`config.mk`:
```
export PLATFORM = ihp-sg13g2
export DESIGN_NAME = alu_op_scheduler
export DESIGN_NICKNAME = d
export VERILOG_FILES = /design/src/rtl/alu_op_scheduler.sv
export SDC_FILE = /design/constraint.sdc
export NUM_CORES = 1
export LEC_CHECK = 0
export BUFFER_PORTS_ARGS = -buffer_cell sg13g2_buf_2
export CAP_MARGIN = 30
export CORE_MARGIN = 24
export CORE_UTILIZATION = 45
export DETAILED_ROUTE_END_ITERATION = 10
export PLACE_DENSITY = 0.72
export SETUP_SLACK_MARGIN = 0.3
export SYNTH_ARGS = -nofsm -noshare
export SYNTH_HDL_FRONTEND = slang
export SYNTH_SLANG_ARGS = --single-unit
```
`constraint.sdc`:
```
create_clock -name clk -period 4 [get_ports clk]
set_clock_uncertainty 0.2 [all_clocks]
set_input_delay 0 -clock clk [delete_from_list [all_inputs] [get_ports clk]]
set_output_delay 0 -clock clk [all_outputs]
set_load 0.1 [all_outputs]
```
`src/rtl/alu_op_scheduler.sv`:
```
// alu_op_scheduler: round-robin arbiter that shares one ALU mux datapath
// between two requesters, holds the ALU inputs for a fixed settle time,
// captures the result and hands it back over a valid/ready response port.
module alu_op_scheduler #(
  parameter int unsigned SETTLE_CYCLES = 2
) (
  input  logic        clk,
  input  logic        reset,
  input  logic        req0_valid,
  input  logic [3:0]  req0_op,
  input  logic [9:0]  req0_data,
  output logic        req0_ready,
  input  logic        req1_valid,
  input  logic [3:0]  req1_op,
  input  logic [9:0]  req1_data,
  output logic        req1_ready,
  output logic [1:0]  alu_a,
  output logic [1:0]  alu_b,
  output logic [9:0]  alu_in,
  input  logic [9:0]  alu_out,
  output logic        rsp_valid,
  input  logic        rsp_ready,
  output logic        rsp_id,
  output logic [9:0]  rsp_data,
  output logic        busy,
  output logic [15:0] done_cnt
);

  localparam int unsigned OP_W   = 4;
  localparam int unsigned DATA_W = 10;
  localparam int unsigned CNT_W  = 8;
  localparam int unsigned DONE_W = 16;

  localparam logic [1:0] ST_IDLE   = 2'd0;
  localparam logic [1:0] ST_SETTLE = 2'd1;
  localparam logic [1:0] ST_RESP   = 2'd2;

  logic [1:0]        state;
  logic [1:0]        state_next;
  logic              rr_ptr;
  logic [CNT_W-1:0]  settle_cnt;
  logic              grant0;
  logic              grant1;
  logic              accept;
  logic              capture;
  logic              handoff;
  logic [OP_W-1:0]   sel_op;
  logic [DATA_W-1:0] sel_data;

  // State register
  always_ff @(posedge clk) begin
    if (reset) begin
      state <= ST_IDLE;
    end else begin
      state <= state_next;
    end
  end

  // Next state, arbitration and the combinational ready strobes
  always_comb begin
    state_next = state;
    grant0     = 1'b0;
    grant1     = 1'b0;
    accept     = 1'b0;
    capture    = 1'b0;
    handoff    = 1'b0;
    req0_ready = 1'b0;
    req1_ready = 1'b0;
    case (state)
      ST_IDLE: begin
        // rr_ptr names the favoured requester when both are pending
        if (req0_valid && req1_valid) begin
          grant1 = rr_ptr;
          grant0 = ~rr_ptr;
        end else begin
          grant0 = req0_valid;
          grant1 = req1_valid;
        end
        req0_ready = grant0;
        req1_ready = grant1;
        if (grant0 || grant1) begin
          accept     = 1'b1;
          state_next = ST_SETTLE;
        end
      end
      ST_SETTLE: begin
        if (settle_cnt == '0) begin
          capture    = 1'b1;
          state_next = ST_RESP;
        end
      end
      ST_RESP: begin
        if (rsp_ready) begin
          handoff    = 1'b1;
          state_next = ST_IDLE;
        end
      end
      default: state_next = ST_IDLE;
    endcase
  end

  // Operand mux for the granted requester
  always_comb begin
    sel_op   = req0_op;
    sel_data = req0_data;
    if (grant1) begin
      sel_op   = req1_op;
      sel_data = req1_data;
    end
  end

  // Datapath: ALU drive, settle countdown, result capture, bookkeeping
  always_ff @(posedge clk) begin
    if (reset) begin
      rr_ptr     <= 1'b0;
      settle_cnt <= '0;
      alu_a      <= '0;
      alu_b      <= '0;
      alu_in     <= '0;
      rsp_valid  <= 1'b0;
      rsp_id     <= 1'b0;
      rsp_data   <= '0;
      busy       <= 1'b0;
      done_cnt   <= '0;
    end else begin
      busy <= (state_next != ST_IDLE);
      if (accept) begin
        alu_a      <= sel_op[3:2];
        alu_b      <= sel_op[1:0];
        alu_in     <= sel_data;
        rsp_id     <= grant1;
        settle_cnt <= CNT_W'(SETTLE_CYCLES - 1);
      end
      if ((state == ST_SETTLE) && (settle_cnt != '0)) begin
        settle_cnt <= settle_cnt - CNT_W'(1);
      end
      if (capture) begin
        rsp_data  <= alu_out;
        rsp_valid <= 1'b1;
      end
      if (handoff) begin
        rsp_valid <= 1'b0;
        done_cnt  <= done_cnt + DONE_W'(1);
        rr_ptr    <= ~rsp_id;
      end
    end
  end

endmodule

```
---- Yosys cells after proc, flatten, opt, wreduce, memory -nomap -nowiden ----
Cells that the tools add are included.
W data, S select, Z words.
word-level totals
  output and inout bits ................... 45
  register bits ........................... 54
  logic and storage cells ................. 46
cells by class
  equality and inequality tests ........... 2
  $add $sub $neg .......................... 2
  reduce and logical (&&, ||, !) cells .... 9
  muxes and demuxes ....................... 20
  bitwise operators ....................... 2
operators by type and width
  cell                     count
  $add A16 B1 Y16 const B  1
  $mux W8                  2
  $mux W1                  12
  $mux W10                 1
  $logic_not A8 Y1         1
  $reduce_bool A8 Y1       1
  $sub A8 B1 Y8 const B    1
  $mux W2                  3
  $pmux W2 S3              1
  $mux W4                  1
  $reduce_bool A2 Y1       2
  $eq A2 B1 Y1 const B     1
  $eq A2 B2 Y1 const B     1
  $logic_and A1 B1 Y1      2
  $logic_not A2 Y1         1
  $not A1 Y1               2
  $reduce_or A2 Y1         1
  $logic_or A1 B1 Y1       1

---- Logic depth before layout (Yosys ltp) ----
Gate-level depths: netlist (run 1).
  word-level depth ........................ 8
  depth in mapped cells ................... 6

---- Least setup slack after synthesis (run 1) ----
Ideal clock, no wire load.
  path type ............................... reg-to-reg
  start point ............................. register done_cnt[0]
  end point ............................... register done_cnt[13]
  library setup time ...................... 126 ps
  stages on the path, launching flop included .. 6
  arrival ................................. 1,374 ps
  path slack .............................. 2,300 ps
  path buffers ............................ 1
  data required time ...................... 3,674 ps
  cells stage by stage .................... dfrbpq_1 > nand3_1 > or4_1 > buf_4 > or3_1 > a21oi_1
between the ends
  cells in the longest elaborated chain, start to end .. 1
RTL lines
  item                    line  RTL
  start, declared         26    output logic [15:0] done_cnt
  start signal, assigned  143   done_cnt <= done_cnt + DONE_W'(1);
  $add A16 B1 Y16         143
No other way between the ends.
A chain may end at the register's enable or synchronous reset.

---- Worst setup path in the final report (run 1) ----
  start point ............................. register settle_cnt[3]
  end point ............................... register rsp_data[3]
between the ends
  cells in the longest elaborated chain, start to end .. 3
RTL lines
  item                    line  RTL
  start, declared         41    logic [CNT_W-1:0] settle_cnt;
  start signal, assigned  132   settle_cnt <= CNT_W'(SETTLE_CYCLES - 1);
  start signal, assigned  135   settle_cnt <= settle_cnt - CNT_W'(1);
  $logic_not A8 Y1        87    if (settle_cnt == '0) begin
  $mux W1                 87
  $mux W1                 69    case (state)
  end signal, assigned    138   rsp_data <= alu_out;
  end, declared           24    output logic [9:0] rsp_data,
No other way between the ends.

==> results of run 1 <==
## through the flow
step / utilization, % / setup WS, ps / instances / total power (W) / hold WS [ps]
floorplan: - / 2300 / 357 / 0.00117 / -90.7
global placement: 57.5 / 2520 / 448 / 0.00126 / -24.2
detailed placement: 57.5 / 2450 / 448 / 0.00127 / -21.6
CTS: 66.0 / 2120 / 506 / 0.00151 / 101
global route: 66.0 / 1980 / 506 / 0.00157 / 100
finish: 66.0 / 2120 / 506 / 0.00151 / 108
## power by group through the flow
stage          sequential, W  clock (W)  combinational (W)
4_1_cts             0.000836   0.000204           0.000472
3_3_place_gp        0.000845          0           0.000419
2_1_floorplan        0.00102          0           0.000144
3_5_place_dp        0.000846          0           0.000424
6_report            0.000836   0.000197           0.000475
5_1_grt             0.000840   0.000223           0.000505
## final cells by class
class	instances	area share (%)
flip-flops and latches	54	37.4
multi-input cells	206	28.8
repair buffers	160	24.7
tie cells	54	5.54
clock buffers	9	1.85
inverters	21	1.62
clock inverters	2	0.154
## state kept, by name (all words and copies together), names as in the netlist
signal	count
alu_in	10
done_cnt	16
settle_cnt	8
alu_a	2
rr_ptr	1
state	2
rsp_data	10
rsp_valid	1
alu_b	2
busy	1
rsp_id	1
## logic make-up after synthesis
kind of cell / Yosys count / share of synthesized area [%]
AO/OA/AOI/OAI: 88 / 16.0
XOR/XNOR: 9 / 2.62
buffers and inverters: 43 / 5.97
flip-flops: 54 / 53.0
multiplexers: 3 / 1.09
other: 1 / 0.146
AND/OR/NAND/NOR: 106 / 21.1
## worst min path at each step
| stage | from | end | slack (ps) |
|---|---|---|---|
| floorplan | alu_out[0] | rsp_data[0] | -90 |
| finish | rsp_valid | rsp_valid | 110 |
| global route | alu_out[9] | rsp_data[9] | 100 |
| global placement | alu_out[9] | rsp_data[9] | -20 |
| detailed placement | alu_out[4] | rsp_data[4] | -20 |
| CTS | alu_out[8] | rsp_data[8] | 100 |
## worst max-delay path: stages (launching register included)
cell	delay, ps
dfrbpq_1	200
or3_1	210
nor3_1	330
buf_1	260
nand3_1	120
a21oi_1	80
dlygate4sd3_1	370
## routing by layer
layer | wire length (microns) | global-route usage [%] | vias up
Metal1 | - | - | 1464
Metal2 | 7100 | 19.8 | 1203
Metal3 | 4210 | 8.85 | 76
Metal4 | 373 | 0 | 0
Metal5 | 0 | 0 | -
## synth_stat cells
master / n / area [sq um]
nor4_2: 2 / 43.5
nor3_1: 7 / 63.5
and3_1: 4 / 50.8
nor4_1: 3 / 32.7
nand3b_1: 5 / 63.5
a22oi_1: 1 / 10.8
a21oi_1: 39 / 354
dfrbpq_1: 54 / 2650
or4_1: 3 / 43.5
nor3_2: 1 / 16.3
xor2_1: 3 / 43.5
mux2_1: 3 / 54.4
nor2_1: 20 / 145
inv_1: 21 / 114
tiehi: 1 / 7.26
buf_2: 5 / 45.4
nand4_1: 16 / 174
or2_1: 2 / 18.1
buf_4: 2 / 29.0
buf_1: 15 / 109
nand2_1: 8 / 58.1
nor2b_1: 5 / 45.4
xnor2_1: 6 / 87.1
nor2_2: 1 / 10.9
o21ai_1: 48 / 435
and2_1: 2 / 18.1
or3_1: 5 / 63.5
nand3_1: 17 / 154
and4_1: 1 / 14.5
nand2b_1: 4 / 36.3
==> flow_metrics.py, run 1 <==
metrics = {
    "setup_path": {
        "crit_fanout": 8,
        "rr_endpoint": "rsp_data[3]",
        "path_class": "flip-flop to flip-flop",
        "worstPathRequired_ps": 3920,
        "rrSetupSlack_ps": 2120,
        "endpoint": "rsp_data[3]",
        "crit_path_start_kind": "flip-flop",
        "critPathLaunch": "settle_cnt[3]",
        "reg2regPathDepth": 6,
        "regToRegStartpoint": "settle_cnt[3]",
        "arrival_ps": 1800,
        "endpoint_kind": "flip-flop",
    },
    "layout": {
        "diodes": 0,
        "layout_common_cells": "buf_2 (87), dfrbpq_1 (54), tiehi (54)",
        "layout_commonest_cell": "buf_2",
        "finalInstanceArea_sq_mm": 0.00708,
        "syn2layout_area_growth_pct": 41.9,
        "drive_above_1_share_pct": 19.8,
        "fillCellCount": 532,
        "nNetsFinal": 549,
        "regArea_sq_mm": 0.00265,
        "multi_input_area_sq_mm": 0.00204,
    },
    "floorplan": {
        "nWellTaps": 0,
        "num_io_pins": 88,
        "die_w_microns": 153,
        "placementRows": 27,
        "core_sq_mm": 0.0107,
        "initial_core_util_pct": 46.5,
        "die_area_sq_mm": 0.0235,
        "dieHeight_microns": 153,
    },
    "min_path": {
        "hold_class": "flip-flop to flip-flop",
        "hold_path_depth": 2,
    },
    "detailed_routing": {
        "wl_per_cell_microns": 23.1,
        "drtIter0Drc": 141,
        "drt-total-wl_microns": 11700,
        "drt-vias-per-instance": 5.42,
        "firstDrtPassIters": 4,
        "ant_nets": 0,
        "drc_errors": 0,
        "route.vias.total": 2743,
    },
    "sta": {
        "hold_violations": 0,
        "rsz0062_at_grt": "no",
        "tns_ps": 0,
        "period_minus_slack_ps": 1880,
        "tightest_slew_ps": 384,
        "post-route-period-util_pct": 47.0,
        "setup_viol": 0,
        "relSlewSlack_pct": 84.7,
        "max_freq_mhz": 532,
        "slew_violations": 0,
        "drv_fanout": 0,
    },
    "grt": {
        "grt_max_degree": 9,
        "grt_use_total_pct": 6.83,
        "grt_overflow": 0,
        "grt_pass1_vias": 2753,
        "grt_pass1_wl_microns": 18200,
        "antenna_found_initial": 0,
    },
    "synth": {
        "avgSynthCellArea_sq_um": 16.4,
        "synth-seq-area-share_pct": 53.0,
        "ys_warn_count": 1,
        "ys_types": 30,
        "synthCells": 304,
        "synth-seq-cells": 54,
        "syn_area_sq_mm": 0.00499,
    },
    "job": {
        "drv_cap": 0,
    },
    "clock_network": {
        "cts_setup_buffers": 0,
        "cts_buffers": 9,
        "ctsResizeCount": 0,
        "cts_tree": "done",
        "cts_num_sinks": 54,
        "htreeDepth": 3,
        "cts_buffer_depth": 2,
        "clk_pin_slew_ps": 50,
        "hold_buffers": 47,
        "clock_latency_ps": 230,
        "cts-root-buf": "buf_4",
    },
    "power_and_ir_drop": {
        "p_per_area_mw_per_mm2": 213,
        "clockPowerShare_pct": 13.1,
        "p_comb_share_pct": 31.5,
        "p_leak_nw": 273,
        "p_sw_w": 0.000472,
        "p_seq_share_pct": 55.4,
        "ir_drop_mv": 2.76,
        "sw_frac_of_total_pct": 31.3,
        "intPower_w": 0.00104,
    },
    "place": {
        "gp_congestion": 0.493,
        "dp_hpwl_microns": 8680,
        "dpl-instance-area_sq_mm": 0.00617,
        "port_buffers": 87,
    },
    "outcome": {
        "status": "complete, no violations",
    },
}
(Power assumes the default switching activity.)
==> run 2: changes to the inputs <==
PLACE_DENSITY = 0.75   (was 0.72)
clock period = 1.5 ns   (was 4 ns; I/O delays follow)
==> run 2 against run 1 <==
Compared with the run above:
- sequential power rose to 2.7 times the previous value
- clock power rose to 2.9 times the previous value
- die area did not move
==> flow_metrics.py, run 2 (synthesis results as in run 1) <==
metrics = {
    "min_path": {
        "hold_class": "flip-flop to flip-flop",
    },
    "clock_network": {
        "htreeDepth": 3,
        "cts_buffers": 9,
        "cts_tree": "done",
        "cts-root-buf": "buf_4",
        "clock_latency_ps": 230,
        "clk_pin_slew_ps": 50,
        "cts_buffer_depth": 2,
        "cts_num_sinks": 54,
    },
    "job": {
        "drv_cap": 0,
    },
    "layout": {
        "regArea_sq_mm": 0.00267,
        "layout_common_cells": "buf_2 (95), tiehi (54), buf_1 (54)",
        "largest_reg_flops": 16,
        "diodes": 0,
        "largestRegisters": "done_cnt x16, alu_in x10, rsp_data x10",
        "syn2layout_area_growth_pct": 57.7,
        "layout_commonest_cell": "buf_2",
        "final_core_utilization_pct": 73.3,
        "fillCellCount": 473,
        "finalInstanceArea_sq_mm": 0.00786,
        "multi_input_area_sq_mm": 0.00210,
        "drive_above_1_share_pct": 27.4,
        "regMostFlops": "done_cnt",
        "nNetsFinal": 597,
    },
    "sta": {
        "setup_viol": 0,
        "relSlewSlack_pct": 90.8,
        "tns_ps": 0,
        "max_freq_mhz": 752,
        "drv_fanout": 0,
        "post-route-period-util_pct": 88.7,
        "rsz0062_at_grt": "yes",
        "slew_violations": 0,
        "finalWorstSetupSlack_ps": 170,
        "hold_violations": 0,
        "period_minus_slack_ps": 1330,
        "tightest_slew_ps": 230,
    },
    "place": {
        "dp_slack_ps": 144,
        "port_buffers": 87,
        "gp_congestion": 0.491,
        "dp_hpwl_microns": 8760,
        "dpl-instance-area_sq_mm": 0.00626,
    },
    "setup_path": {
        "endpoint_kind": "flip-flop",
        "endpoint": "settle_cnt[0]",
        "rr_endpoint": "settle_cnt[0]",
        "path_class": "flip-flop to flip-flop",
        "rrSetupSlack_ps": 170,
        "crit_path_start_kind": "flip-flop",
        "arrival_ps": 1240,
        "crit_fanout": 4,
        "regToRegStartpoint": "settle_cnt[4]",
        "critPathLaunch": "settle_cnt[4]",
        "reg2regPathDepth": 5,
        "worstPathRequired_ps": 1410,
    },
    "power_and_ir_drop": {
        "p_leak_nw": 241,
        "p_per_area_mw_per_mm2": 556,
        "ir_drop_mv": 6.16,
        "finalPower_w": 0.00437,
    },
    "floorplan": {
        "die_area_sq_mm": 0.0235,
        "die_w_microns": 153,
        "initial_core_util_pct": 46.5,
        "nWellTaps": 0,
        "core_sq_mm": 0.0107,
        "dieHeight_microns": 153,
        "placementRows": 27,
        "num_io_pins": 88,
    },
    "detailed_routing": {
        "drc_errors": 0,
        "wl_per_cell_microns": 25.6,
        "drt-vias-per-instance": 5.72,
        "drt-total-wl_microns": 14300,
        "firstDrtPassIters": 4,
        "route.vias.total": 3199,
        "ant_nets": 0,
        "drtIter0Drc": 269,
    },
    "grt": {
        "grt_overflow": 0,
        "grt_pass1_wl_microns": 20100,
        "grt_pass1_vias": 3028,
        "grt_max_degree": 9,
        "antenna_found_initial": 0,
        "grt_use_total_pct": 7.50,
    },
    "outcome": {
        "status": "complete, no violations",
    },
}
[run 2: changes by cell type in the layout (fill, tap and decap cells not counted), sizes merged]
cell,before,now
dlygate4sd3,47,45
buf,122,177
[run 2: worst max-delay path: stages (launching register included)]
cell	delay [ps]
dfrbpq_2	210
or3_1	180
or3_2	230
buf_1	100
nor4_2	190
nor4_2	100
[run 2: timing repair]
item | 4_1_cts | 5_1_grt
pin swaps | 17 | 40
hold endpoints to repair | 42 | 0
setup endpoints to repair | 44 | 52
hold buffers | 45 | 0
gates resized for setup | 25 | 37
setup buffers | 25 | 19
[run 2: where the power goes]
| group | total, W | internal (W) | switching (W) |
|---|---|---|---|
| Combinational | 0.00156 | 0.000561 | 0.000998 |
| Clock | 0.000577 | 0.000263 | 0.000314 |
| Sequential | 0.00223 | 0.00217 | 0.0000643 |
[run 2: through the flow]
step                hold WS, ps  cells
floorplan                 -90.7    357
global placement          -27.4    454
detailed placement        -17.8    454
CTS                        79.7    540
global route                113    559
finish                      110    559
[run 2: worst min-delay path by stage]
| stage | from | endpoint | slack [ps] | cells after the start |
|---|---|---|---|---|
| 2_1_floorplan | alu_out[0] | rsp_data[0] | -90 | 2 |
| 3_3_place_gp | alu_out[9] | rsp_data[9] | -30 | 3 |
| 3_5_place_dp | alu_out[4] | rsp_data[4] | -20 | 3 |
| 4_1_cts | req1_valid | alu_in[0] | 80 | 6 |
| 5_1_grt | alu_out[5] | rsp_data[5] | 110 | 4 |
| 6_report | rsp_data[1] | rsp_data[1] | 110 | 2 |
[run 2: cell type report]
cell class	instances	share of cell area, %
sequential	54	34.0
timing repair buffer	208	30.6
multi-input combinational	206	26.7
tie	54	4.98
clock buffer	14	2.12
inverter	21	1.45
clock inverter	2	0.138
[run 2: metal layers]
metal / up-vias / global-route usage, % / wire (microns)
Metal2: 1458 / 21.4 / 8000
Metal1: 1567 / - / -
Metal3: 174 / 9.45 / 4980
Metal5: - / 0 / 0
Metal4: 0 / 0.673 / 1320
==> run 3: changes to the inputs <==
HOLD_SLACK_MARGIN = 0.12   (was unset)
PLACE_DENSITY = 0.72   (was 0.75)
clock period = 1.6 ns   (was 1.5 ns; I/O delays follow)
==> run 3 against run 2 <==
Compared with the run above:
- via count decreased by 4.5%
- sequential power decreased by 6%
- critical path depth decreased by 1
- power decreased by 8.8%
- register-to-register slack improved by 140 ps
- hold slack improved by 6.4 ps
- clock power decreased by 4.3%
- global-route usage decreased by 0.13 points
- critical path type unchanged
- critical endpoint unchanged
- largest power group unchanged
- highest routed layer is now Metal5
==> flow_metrics.py, run 3 (synthesis results as in run 1) <==
metrics = {
    "outcome": {
        "status": "complete, no violations",
    },
    "floorplan": {
        "placementRows": 27,
        "die_area_sq_mm": 0.0235,
        "nWellTaps": 0,
        "dieHeight_microns": 153,
        "num_io_pins": 88,
        "die_w_microns": 153,
        "core_sq_mm": 0.0107,
        "initial_core_util_pct": 46.5,
    },
    "setup_path": {
        "worstPathRequired_ps": 1510,
        "crit_path_start_kind": "flip-flop",
        "reg2regPathDepth": 4,
        "endpoint": "settle_cnt[0]",
        "critPathLaunch": "settle_cnt[5]",
        "rrSetupSlack_ps": 310,
        "rr_endpoint": "settle_cnt[0]",
        "arrival_ps": 1200,
        "path_class": "flip-flop to flip-flop",
        "regToRegStartpoint": "settle_cnt[5]",
        "endpoint_kind": "flip-flop",
        "crit_fanout": 6,
    },
    "power_and_ir_drop": {
        "p_leak_nw": 251,
        "p_per_area_mw_per_mm2": 515,
        "ir_drop_mv": 6.89,
    },
    "grt": {
        "grt_use_total_pct": 7.37,
        "grt_pass1_wl_microns": 19600,
        "grt_max_degree": 9,
        "antenna_found_initial": 0,
        "grt_overflow": 0,
        "grt_pass1_vias": 2891,
    },
    "min_path": {
        "hold_class": "flip-flop to flip-flop",
    },
    "detailed_routing": {
        "drc_errors": 0,
        "route.vias.total": 3054,
        "ant_nets": 0,
        "drt-total-wl_microns": 13300,
        "firstDrtPassIters": 4,
        "wl_per_cell_microns": 24.2,
        "drt-vias-per-instance": 5.56,
        "drtIter0Drc": 223,
    },
    "clock_network": {
        "cts-root-buf": "buf_4",
        "clock_latency_ps": 230,
        "cts_buffer_depth": 2,
        "cts_buffers": 9,
        "htreeDepth": 3,
        "cts_num_sinks": 54,
        "clk_pin_slew_ps": 50,
        "cts_tree": "done",
    },
    "layout": {
        "largest_reg_flops": 16,
        "regMostFlops": "done_cnt",
        "drive_above_1_share_pct": 25.9,
        "largestRegisters": "done_cnt x16, alu_in x10, rsp_data x10",
        "fillCellCount": 474,
        "syn2layout_area_growth_pct": 55.1,
        "layout_commonest_cell": "buf_2",
        "layout_common_cells": "buf_2 (95), dlygate4sd3_1 (59), tiehi (54)",
        "nNetsFinal": 587,
        "diodes": 0,
        "finalInstanceArea_sq_mm": 0.00773,
        "stdcell_count": 549,
    },
    "sta": {
        "post-route-period-util_pct": 80.9,
        "tns_ps": 0,
        "setup_viol": 0,
        "drv_fanout": 0,
        "finalWorstSetupSlack_ps": 306,
        "period_minus_slack_ps": 1290,
        "relSlewSlack_pct": 90.9,
        "hold_violations": 0,
        "tightest_slew_ps": 229,
        "max_freq_mhz": 773,
        "rsz0062_at_grt": "yes",
        "slew_violations": 0,
    },
    "place": {
        "placed_cells": 451,
        "dp_hpwl_microns": 8820,
        "dpl-instance-area_sq_mm": 0.00628,
        "gp_congestion": 0.488,
        "port_buffers": 87,
        "dp_slack_ps": 221,
    },
    "job": {
        "drv_cap": 0,
    },
}
==> run 3: through the flow <==
step                util [%]  power [W]  hold slack (ps)
floorplan                  -    0.00292            -90.7
global placement        58.5    0.00321            -21.8
detailed placement      58.5    0.00323            -18.3
CTS                     69.9    0.00391              121
global route            72.1    0.00414              129
finish                  72.1    0.00399              117
==> run 3: area by class of cell <==
type,instances,area (sq um),share of cell area [%]
multi-input combinational,206,2070,26.7
clock buffer,14,167,2.16
clock inverter,2,10.9,0.141
sequential,54,2670,34.6
tie,54,392,5.07
timing repair buffer,198,2310,29.9
inverter,21,114,1.48
==> run 3: timing repair <==
| item | in CTS | in global routing |
|---|---|---|
| gates resized for setup | 10 | 26 |
| hold buffers | 59 | 0 |
| endpoints found under the hold margin | 51 | 0 |
| pin swaps | 4 | 23 |
| setup endpoints to repair | 24 | 38 |
| setup buffers | 3 | 20 |
==> run 3: how the worst min path moves through the flow <==
stage,startpoint,to,cells past startpoint
2_1_floorplan,alu_out[0],rsp_data[0],2
3_3_place_gp,alu_out[5],rsp_data[5],3
3_5_place_dp,alu_out[0],rsp_data[0],3
4_1_cts,rsp_valid,rsp_valid,2
5_1_grt,rsp_data[0],rsp_data[0],2
6_report,rsp_data[2],rsp_data[2],2
==> run 3: critical path: stages, from the launching register on <==
cell      delay (ps)
dfrbpq_2         200
or3_1            210
or3_2            250
nor4_1           220
nor4_1            90
==> run 3: power breakdown <==
part / internal (W) / switching [W] / total (W)
clock: 0.000247 / 0.000305 / 0.000552
sequential: 0.00203 / 0.0000593 / 0.00209
combinational: 0.000453 / 0.000888 / 0.00134
total: 0.00273 / 0.00125 / 0.00399
==> run 3: layer usage <==
layer	wire, microns	share of wire [%]	global-route usage, %	up-vias
Metal1	-	-	-	1541
Metal2	7580	57	21.3	1359
Metal3	4580	34	9.42	152
Metal4	1110	8.4	0.154	2
Metal5	21	0.16	0	-
